[config.mk]
export PLATFORM = ihp-sg13g2
export DESIGN_NAME = floor_divmod_seq
export DESIGN_NICKNAME = d
export VERILOG_FILES = /design/src/rtl/floor_divmod_seq.sv
export SDC_FILE = /design/constraint.sdc
export NUM_CORES = 1
export LEC_CHECK = 0
export ABC_AREA = 1
export BUFFER_PORTS_ARGS = -buffer_cell sg13g2_buf_2
export CORE_MARGIN = 30
export CORE_UTILIZATION = 56
export DETAILED_ROUTE_END_ITERATION = 7
export PLACE_DENSITY_LB_ADDON = 0.1
export RECOVER_POWER = 100
export SLEW_MARGIN = 0
export SYNTH_ARGS = -nofsm -noshare
export SYNTH_HDL_FRONTEND = slang
export SYNTH_SLANG_ARGS = --single-unit
[constraint.sdc]
create_clock -name clk -period 3.1 [get_ports clk]
set_input_delay 0.62 -clock clk [delete_from_list [all_inputs] [get_ports clk]]
set_output_delay 0.62 -clock clk [all_outputs]
set_load 0.02 [all_outputs]
[src/rtl/floor_divmod_seq.sv]
// Sequential signed floor division. The quotient is rounded toward minus
// infinity, and the remainder is zero or takes the sign of the divisor.
// Magnitudes are divided by a restoring shift-subtract loop, one bit per
// cycle. A single fix-up cycle then turns the truncated results into floor
// results. A zero divisor skips the loop and returns quot = 0, rem = a.
module floor_divmod_seq #(
  parameter int WIDTH = 8
) (
  input  logic             clk,
  input  logic             rst_n,
  input  logic             in_valid,
  output logic             in_ready,
  input  logic [WIDTH-1:0] a,
  input  logic [WIDTH-1:0] b,
  output logic             out_valid,
  input  logic             out_ready,
  output logic [WIDTH-1:0] quot,
  output logic [WIDTH-1:0] rem,
  output logic             div_zero
);

  localparam int CW = $clog2(WIDTH);
  localparam logic [CW-1:0]    LAST_CNT = CW'(WIDTH - 1);
  localparam logic [CW-1:0]    CNT_ONE  = CW'(1);
  localparam logic [WIDTH-1:0] ZERO_W   = {WIDTH{1'b0}};
  localparam logic [WIDTH-1:0] ONE_W    = WIDTH'(1);

  typedef enum logic [1:0] {
    IDLE = 2'd0,
    CALC = 2'd1,
    FIX  = 2'd2,
    DONE = 2'd3
  } state_t;

  state_t state_r;
  state_t state_s;

  logic [CW-1:0]    cnt_r;     // iteration counter for the divide loop
  logic [WIDTH-1:0] q_r;       // dividend magnitude shifting out, quotient bits shifting in
  logic [WIDTH-1:0] d_r;       // divisor magnitude
  logic [WIDTH:0]   pr_r;      // partial remainder, one guard bit wide
  logic [WIDTH-1:0] b_r;       // original signed divisor, used by the floor correction
  logic             sign_a_r;  // sign of the dividend
  logic [WIDTH-1:0] quot_r;
  logic [WIDTH-1:0] rem_r;
  logic             div_zero_r;

  logic [WIDTH+1:0] shifted_s;
  logic [WIDTH+1:0] diff_s;
  logic             qbit_s;
  logic [WIDTH-1:0] qt_s;
  logic [WIDTH-1:0] rt_s;
  logic [WIDTH-1:0] fquot_s;
  logic [WIDTH-1:0] frem_s;

  // Two's-complement negation modulo 2^WIDTH.
  function automatic logic [WIDTH-1:0] negate(input logic [WIDTH-1:0] v);
    negate = ~v + ONE_W;
  endfunction

  // Unsigned magnitude. The most negative value maps to 2^(WIDTH-1).
  function automatic logic [WIDTH-1:0] magnitude(input logic [WIDTH-1:0] v);
    if (v[WIDTH-1]) begin
      magnitude = negate(v);
    end else begin
      magnitude = v;
    end
  endfunction

  assign in_ready  = (state_r == IDLE);
  assign out_valid = (state_r == DONE);
  assign quot      = quot_r;
  assign rem       = rem_r;
  assign div_zero  = div_zero_r;

  // Restoring step: shift the next dividend bit in and trial-subtract the divisor.
  always_comb begin
    shifted_s = {pr_r, q_r[WIDTH-1]};
    diff_s    = shifted_s - {2'b00, d_r};
    qbit_s    = ~diff_s[WIDTH+1];
  end

  // Floor correction of the truncated magnitude results.
  always_comb begin
    fquot_s = ZERO_W;
    frem_s  = ZERO_W;
    if (sign_a_r ^ b_r[WIDTH-1]) begin
      qt_s = negate(q_r);
    end else begin
      qt_s = q_r;
    end
    if (sign_a_r) begin
      rt_s = negate(pr_r[WIDTH-1:0]);
    end else begin
      rt_s = pr_r[WIDTH-1:0];
    end
    if ((rt_s != ZERO_W) && (sign_a_r != b_r[WIDTH-1])) begin
      fquot_s = qt_s - ONE_W;
      frem_s  = rt_s + b_r;
    end else begin
      fquot_s = qt_s;
      frem_s  = rt_s;
    end
  end

  // Next-state logic of the control FSM.
  always_comb begin
    state_s = state_r;
    case (state_r)
      IDLE: begin
        if (in_valid) begin
          if (b == ZERO_W) begin
            state_s = DONE;
          end else begin
            state_s = CALC;
          end
        end else begin
          state_s = IDLE;
        end
      end
      CALC: begin
        if (cnt_r == LAST_CNT) begin
          state_s = FIX;
        end else begin
          state_s = CALC;
        end
      end
      FIX: begin
        state_s = DONE;
      end
      DONE: begin
        if (out_ready) begin
          state_s = IDLE;
        end else begin
          state_s = DONE;
        end
      end
      default: begin
        state_s = IDLE;
      end
    endcase
  end

  // FSM state register.
  always_ff @(posedge clk or negedge rst_n) begin
    if (!rst_n) begin
      state_r <= IDLE;
    end else begin
      state_r <= state_s;
    end
  end

  // Datapath: capture operands, run the divide loop, and register the results.
  always_ff @(posedge clk or negedge rst_n) begin
    if (!rst_n) begin
      cnt_r      <= {CW{1'b0}};
      q_r        <= ZERO_W;
      d_r        <= ZERO_W;
      pr_r       <= {(WIDTH+1){1'b0}};
      b_r        <= ZERO_W;
      sign_a_r   <= 1'b0;
      quot_r     <= ZERO_W;
      rem_r      <= ZERO_W;
      div_zero_r <= 1'b0;
    end else begin
      case (state_r)
        IDLE: begin
          if (in_valid) begin
            if (b == ZERO_W) begin
              quot_r     <= ZERO_W;
              rem_r      <= a;
              div_zero_r <= 1'b1;
            end else begin
              q_r        <= magnitude(a);
              d_r        <= magnitude(b);
              pr_r       <= {(WIDTH+1){1'b0}};
              cnt_r      <= {CW{1'b0}};
              sign_a_r   <= a[WIDTH-1];
              b_r        <= b;
              div_zero_r <= 1'b0;
            end
          end
        end
        CALC: begin
          if (qbit_s) begin
            pr_r <= diff_s[WIDTH:0];
          end else begin
            pr_r <= shifted_s[WIDTH:0];
          end
          q_r   <= {q_r[WIDTH-2:0], qbit_s};
          cnt_r <= cnt_r + CNT_ONE;
        end
        FIX: begin
          quot_r <= fquot_s;
          rem_r  <= frem_s;
        end
        DONE: begin
          quot_r <= quot_r;
        end
        default: begin
          quot_r <= quot_r;
        end
      endcase
    end
  end

endmodule

==> flow_summary.ini, run 1 <==
[final_layout]
utilization_pct = 59.8
syn2layout_area_growth_pct = 4.97
final_common_cell = nand2_1
fin_nets = 548
antenna_cells = 0
drive_gt1_share_pct = 5.88
final_cell_mix = 107 x nand2_1, 64 x o21ai_1, 59 x inv_1
final_area_mm2 = 0.00675
instances_no_fill = 527

[power]
seqPwrFrac_pct = 45.8
p_sw_mw = 1.38
p_per_area_mw_per_mm2 = 529
pwr-share-clk_pct = 7.2
p_int_mw = 2.18
p_total_mw = 3.57
p_sw_share_pct = 38.8
peakVddDrop_uv = 5850
combPwrFrac_pct = 47.0
p_leak_nw = 305

[drt]
drt_iter0_drc = 167
remaining_drc_errors = 0
vias_per_cell = 6.07
vias = 3200
dr.pass1.iters = 5
wl_per_cell_um = 23.8
drtAntennaViolNets = 0
drt_wl_total_um = 12500

[sta]
rsz0062_at_grt = no
drv_fanout = 0
finalWorstSetupSlack_ns = 0.830
drv_slew = 0
worst_slew_pin_slew_ns = 0.333
hold_violations = 0
setup_viol = 0
finalSetupTns_ns = 0
final.min_clock_period_ns = 2.27
hold-worst-slack_ns = 0.288
max_slew_margin_pct = 86.7
min_period_over_period_pct = 73.2
fin_skew_ns = 0.00291
max_freq_mhz = 441

[synth]
synth_top_cell_by_area = dfrbpq_1
yosys-top-cells-area = dfrbpq_1 42%, nand2_1 11%, o21ai_1 9.0%, xnor2_1 6.5%, inv_1 4.9%
ys_types = 28
ys_seq_elements = 55
synth_fp_nets = 494
syn_area_mm2 = 0.00643
syn_inst = 474
syn_avg_cell_area_um2 = 13.6
ys_warn_count = 1
synth_top_area_share_pct = 41.9
synth-seq-area-share_pct = 41.9

[clock_network]
ctsHoldBuffers = 0
cts_made_buffers = 9
tritoncts = done
postCtsSetupRepairBufs = 0
htree_num_levels = 3
cts.sinks = 55
cts_root_buf = buf_4
clk_pin_slew_ns = 0.05
insertion_delay_ns = 0.24
post_cts_resized = 0
clockBufferDepth = 2

[worst_setup_path]
crit_arrival_ns = 2.39
setup.worst_path.end_class = flop
start_kind = flop
worstRegToRegCells = 17
worstSetupPathType = reg2reg
path_max_fanout = 8
required_ns = 3.22

[worst_hold_path]
hold-path-cell-count = 2
min_path_type = reg2reg

[global_route]
antenna_found_initial = 0
grt_usage_pct = 6.19
first_global_vias = 3153
grt_pass1_wl_um = 20200
grt_max_degree = 9
grt_remaining_overflow = 0

[floorplanning]
start_util_pct = 57.0
core_area_mm2 = 0.0113
die_y_um = 167
die_area_mm2 = 0.0279
die_w_um = 167
rows = 28
taps = 0
ios = 39

[run]
drv_cap = 0

[placement]
numPortBuffers = 38
gp_congestion = 0.510
dpl_cell_area_mm2 = 0.00668
dp.cells = 517
place_hpwl_um = 10300
dpl_worst_slack_ns = 0.766

[status]
status = finished, final reports clean
-- final cells by class --
class                      instances  area, um2
fill                             667       4530
sequential                        55       2690
multi-input combinational        339       3070
timing repair buffer              62        481
inverter                          61        370
clock inverter                     1       5.44
clock buffer                       9        131
-- sequential cells by signal, indices dropped and copies added, names as in the netlist --
| register | flops |
|---|---|
| q_r | 8 |
| d_r | 8 |
| state_r | 2 |
| cnt_r | 3 |
| sign_a_r | 1 |
| quot | 8 |
| b_r | 7 |
| rem | 8 |
| pr_r | 9 |
| div_zero | 1 |
-- path summary, 6_finish.rpt --
kind | to | start | slack, ns
setup / recovery | pr_r[4] | pr_r[0] | 0.83
hold / removal | quot[0] | quot[0] | 0.29
setup reg to reg | pr_r[4] | pr_r[0] | 0.83
hold reg to reg | quot[0] | quot[0] | 0.29
max in group asynchronous | b_r[1] | rst_n | 1.67
min in group asynchronous | b_r[5] | rst_n | 0.63
-- power groups by stage --
stage	Sequential [mW]	Combinational [mW]	Clock [mW]
3_3_place_gp	1.64	1.69	0
3_5_place_dp	1.65	1.73	0
4_1_cts	1.64	1.74	0.264
2_1_floorplan	1.64	1.36	0
5_1_grt	1.67	1.90	0.291
6_report	1.63	1.68	0.256
-- worst max-delay path, stage by stage (launching register included) --
cell and delay, ns:
dfrbpq_1 0.33, xnor2_1 0.15, o21ai_1 0.08, nand2_1 0.10, nand2_1 0.07, nand2_1 0.07
nand2_1 0.06, nand2_1 0.07, nand2_1 0.08, nand2_1 0.06, nand2_1 0.07, nand3_1 0.10
nand3_1 0.10, nand3_1 0.14, xnor2_1 0.19, nor2_1 0.31, nand2_1 0.11, nand3_1 0.06
-- per-layer routing --
metal   track usage (%)  part of all wire (%)  wire, um
Metal2             16.0                    52      6520
Metal3             9.48                    44      5460
Metal4           0.0158                   4.1       518
Metal5                0                  0.20        25
-- cell usage after synthesis (all sizes together) --
master    n
buf      19
xnor2    29
and2      1
inv      61
a22oi     4
nand3    34
nand4     1
nand3b    8
a21o      4
a21oi    30
nand2b    4
or2       5
xor2      2
mux2      2
dfrbpq   55
nor3      5
o21ai    64
nor2     33
nor2b     5
nand2   108
-- cell families after synthesis --
family / count (synthesis) / synth area share, %
and+or+nand+nor: 204 / 25.9
AOI/OAI and AO/OA: 102 / 14.7
buffers and inverters: 80 / 9.88
DFF: 55 / 41.9
xor gates and xnor gates: 31 / 7.00
muxes: 2 / 0.565
Note: power is estimated with default switching activity, not from simulation.
==> inputs of run 2 (changes only) <==
Settings changed: CORE_UTILIZATION 56 to 54.
Clock period 3.1 ns to 1.9 ns, I/O delays scaled along.
==> run 2 against run 1 <==
Against the previous run: the run now ends with negative setup slack unresolved; clock-buffer cell count stayed put; hold slack better by 0.0029 ns; wire length is 4.2% higher; critical endpoint is now quot[2]; total power is 79% higher; largest cell class unchanged; via count is 2.8% higher; critical path type unchanged.
==> flow_summary.ini, run 2 (synthesis gave the netlist of run 1 again) <==
[power]
peakVddDrop_uv = 13400
p_per_area_mw_per_mm2 = 884
p_leak_nw = 291

[clock_network]
clockBufferDepth = 2
insertion_delay_ns = 0.24
htree_num_levels = 3
cts_root_buf = buf_4
ctsHoldBuffers = 0
cts.sinks = 55
tritoncts = done
cts_made_buffers = 9
clk_pin_slew_ns = 0.05

[sta]
fin_skew_ns = 0.00578
max_slew_margin_pct = 91.0
hold-worst-slack_ns = 0.291
finalSetupTns_ns = -0.00226
drv_slew = 0
final.min_clock_period_ns = 1.90
worst_slew_pin_slew_ns = 0.225
max_freq_mhz = 526
drv_fanout = 0
finalWorstSetupSlack_ns = -0.00226
setup_viol = 1
rsz0062_at_grt = yes
hold_violations = 0
min_period_over_period_pct = 100

[worst_setup_path]
start_kind = flop
setup.worst_path.end_class = flop
path_common_cell = buf_1
path_max_fanout = 7
worstSetupPathType = reg2reg
worstSetupStartpoint = pr_r[0]
worstRegToRegCells = 19
required_ns = 2.01
cp_slowest_stage_delay_ns = 0.20
crit_arrival_ns = 2.02
r2r_end = quot[2]
r2r_slack_ns = -0.002
path_buf_inv = 10
crit_chain = buf_8 > inv_8 > nand4_1 > nand2b_2 > nor2_2 > nand3_1 > nand2_2 > nand3b_1 > buf_1 > buf_1 > buf_1 > buf_1 > buf_1 > buf_1 > buf_1 > buf_2 > nand3_1 > nand2_1 > o21ai_1
regToRegStartpoint = pr_r[0]
critical-path-top-delay-family = simple AND/OR/NAND/NOR gates
crit_slowest_cell = dfrbpq_2

[global_route]
first_global_vias = 3219
grt_usage_pct = 6.04
grt_remaining_overflow = 0
grt_max_degree = 9
antenna_found_initial = 0
grt_pass1_wl_um = 20100

[drt]
remaining_drc_errors = 0
drt_wl_total_um = 13100
wl_metal3_um = 5750
vias_per_cell = 5.73
dr.pass1.iters = 4
wl_per_cell_um = 22.8
drtAntennaViolNets = 0
vias = 3289
wl_metal2_um = 6910
metal4_length_um = 405
maxUsedRoutingLayer = Metal4
drt_iter0_drc = 232

[final_layout]
largest_register_ff_count = 9
final_area_mm2 = 0.00723
largest_register = pr_r
utilization_pct = 62.9
antenna_cells = 0
fin_nets = 595
final_cell_mix = 88 x nand2_1, 85 x buf_1, 64 x o21ai_1
final_common_cell = nand2_1
nFillCells = 663
drive_gt1_share_pct = 11.7
syn2layout_area_growth_pct = 12.4

[placement]
gp_congestion = 0.507
numPortBuffers = 38
dpl_cell_area_mm2 = 0.00689
place_hpwl_um = 10300

[worst_hold_path]
min_to = rem[6]
min_path_type = reg2reg
hold-path-cell-count = 2
hold_start = rem[6]

[floorplanning]
die_area_mm2 = 0.0286
rows = 28
die_w_um = 169
taps = 0
core_area_mm2 = 0.0115
die_y_um = 169
ios = 39
start_util_pct = 56.0

[run]
drv_cap = 0

[status]
status = finished with violations
violations = negative setup slack
run 2: metrics by stage:
stage                     power, mW  setup WS [ns]  std cells
after floorplan                4.89          0.160        474
after global placement         5.56         0.0972        538
after detailed placement       5.65        0.00249        538
after CTS                      6.14        0.00928        550
after global routing           6.85         -0.114        574
final                          6.39       -0.00226        574
run 2: worst min-delay path, stage by stage (launching register included):
cell	delay, ns
dfrbpq_1	0.18
nand2_1	0.04
o21ai_1	0.04
run 2: report_power, final:
group          switching [mW]  internal (mW)  total [mW]
clock network           0.247          0.177       0.424
registers               0.252           2.38        2.64
logic                    1.98           1.34        3.33
run 2: worst max-delay path by stage:
| stage | cells past startpoint | endpoint | slack [ns] |
|---|---|---|---|
| after floorplan | 16 | quot[7] | 0.16 |
| after global placement | 13 | rem[6] | 0.1 |
| after detailed placement | 17 | pr_r[3] | 0.002 |
| after CTS | 18 | pr_r[3] | 0.009 |
| after global routing | 19 | quot[2] | -0.11 |
| final | 19 | quot[2] | -0.002 |
run 2: repair_timing:
item	in CTS	in global routing
setup buffers	2	24
pin swaps	2	17
setup endpoints to repair	3	14
resized for setup	0	21
hold endpoints to repair	0	0
run 2: layer usage:
layer / vias up / track usage [%]
Metal1: 1769 / -
Metal4: 0 / 0.0470
Metal5: - / 0
Metal3: 85 / 9.87
Metal2: 1435 / 14.8
run 2: cell type report:
class / instances / area [um2] / share of cell area [%]
multi-input combinational: 339 / 3150 / 43.6
sequential: 55 / 2700 / 37.4
timing repair buffer: 109 / 864 / 12.0
inverter: 61 / 370 / 5.12
clock buffer: 9 / 131 / 1.81
clock inverter: 1 / 5.44 / 0.0753
==> inputs of run 3 (changes only) <==
Settings changed: CORE_UTILIZATION 54 to 39, SKIP_CTS_REPAIR_TIMING set to 1.
==> run 3 against run 2 <==
Against the previous run: the flow now finishes without violations; final area decreased by 1.0%; critical endpoint is now quot[7]; clock skew decreased by 0.0038 ns; sequential power about the same; sequential share of layout area increased by 0.34 points; wire length decreased by 0.65%.
==> flow_summary.ini, run 3 (synthesis gave the netlist of run 1 again) <==
[final_layout]
largest_register = pr_r
largest_register_ff_count = 9
syn2layout_area_growth_pct = 11.3
fin_nets = 587
antenna_cells = 0
instances_no_fill = 566
drive_gt1_share_pct = 10.8
final_common_cell = nand2_1
final_cell_mix = 92 x nand2_1, 78 x buf_1, 64 x o21ai_1

[sta]
worst_slew_pin_slew_ns = 0.266
hold_violations = 0
rsz0062_at_grt = yes
setup_viol = 0
max_slew_margin_pct = 89.4
drv_fanout = 0
max_freq_mhz = 552
final.min_clock_period_ns = 1.81
fin_skew_ns = 0.00202
drv_slew = 0
min_period_over_period_pct = 95.3
finalWorstSetupSlack_ns = 0.0890

[drt]
remaining_drc_errors = 0
drt_wl_total_um = 13000
vias = 3199
drtAntennaViolNets = 0
drt_iter0_drc = 91
vias_per_cell = 5.65
dr.pass1.iters = 4
wl_per_cell_um = 22.9

[placement]
place_hpwl_um = 10600
numPortBuffers = 38
dpl_worst_slack_ns = -0.0105
dp.cells = 545
gp_congestion = 0.498

[run]
drv_cap = 0

[floorplanning]
die_area_mm2 = 0.0355
die_w_um = 188
core_area_mm2 = 0.0159
ios = 39
taps = 0
die_y_um = 188
start_util_pct = 40.4
rows = 33

[worst_setup_path]
r2r_end = quot[7]
path_max_fanout = 5
worstRegToRegCells = 15
worstSetupPathType = reg2reg
r2r_slack_ns = 0.09
regToRegStartpoint = pr_r[0]
required_ns = 2.02
start_kind = flop
crit_arrival_ns = 1.93
setup.worst_path.end_class = flop

[worst_hold_path]
hold-path-cell-count = 2
min_path_type = reg2reg
hold_start = quot[2]
min_to = quot[2]

[global_route]
antenna_found_initial = 0
first_global_vias = 3269
grt_pass1_wl_um = 20300
grt_remaining_overflow = 0
grt_usage_pct = 4.96
grt_max_degree = 9

[power]
p_per_area_mw_per_mm2 = 876
peakVddDrop_uv = 20200
p_leak_nw = 572

[clock_network]
cts_made_buffers = 9
cts.sinks = 55
clockBufferDepth = 2
insertion_delay_ns = 0.24
htree_num_levels = 3
cts_root_buf = buf_4
tritoncts = done
clk_pin_slew_ns = 0.05

[status]
status = finished, final reports clean
## run 3: power by group
part / switching (mW) / internal, mW / total [mW]
logic: 1.92 / 1.30 / 3.23
registers: 0.240 / 2.38 / 2.62
clock network: 0.243 / 0.176 / 0.419
## run 3: per-layer routing
layer   global-route usage (%)  vias to the layer above  routed length, um
Metal5                       0                        -                  0
Metal4                       0                        0                 99
Metal3                    8.24                       26               5770
Metal2                    12.0                     1419               7110
Metal1                       -                     1754                  -
## run 3: metrics by stage
step                      total power [mW]  TNS (ns)  area [um2]  hold slack, ns  util (%)
after global placement                5.73         0        6950           0.276      43.6
final                                 6.27         0        7150           0.289      44.9
after global routing                  6.80    -0.445        7150           0.303      44.9
after floorplan                       4.89         0        6430           0.279         -
after detailed placement              5.75   -0.0198        6950           0.280      43.6
after CTS                             6.18         0        7090           0.295      44.5
## run 3: worst max-delay path by stage
stage	from	to	slack (ns)	depth (start not counted)
final	pr_r[0]	quot[7]	0.09	15
after detailed placement	b[1]	cnt_r[2]	-0.01	13
after global placement	b[1]	cnt_r[1]	0.001	12
after CTS	pr_r[0]	rem[7]	0.02	20
after floorplan	pr_r[2]	quot[7]	0.16	16
after global routing	pr_r[0]	quot[7]	-0.08	15
## run 3: final cells by class
class                      instances  area [um2]
fill                            1031        8770
multi-input combinational        339        3140
sequential                        55        2700
timing repair buffer             101         804
inverter                          61         370
clock buffer                       9         131
clock inverter                     1        5.44
## run 3: worst max-delay path, cell delays in order, from the launching register on
cell and delay (ns):
dfrbpq_2 0.21, buf_8 0.09, inv_8 0.02, nand4_1 0.11
nand2b_2 0.15, nor2_2 0.08, nand3_1 0.11, nand2_2 0.05
nand3b_1 0.14, o21ai_1 0.19, nand2_2 0.09, o21ai_1 0.12
and2_2 0.15, nand3_1 0.07, nand2_1 0.04, o21ai_1 0.06
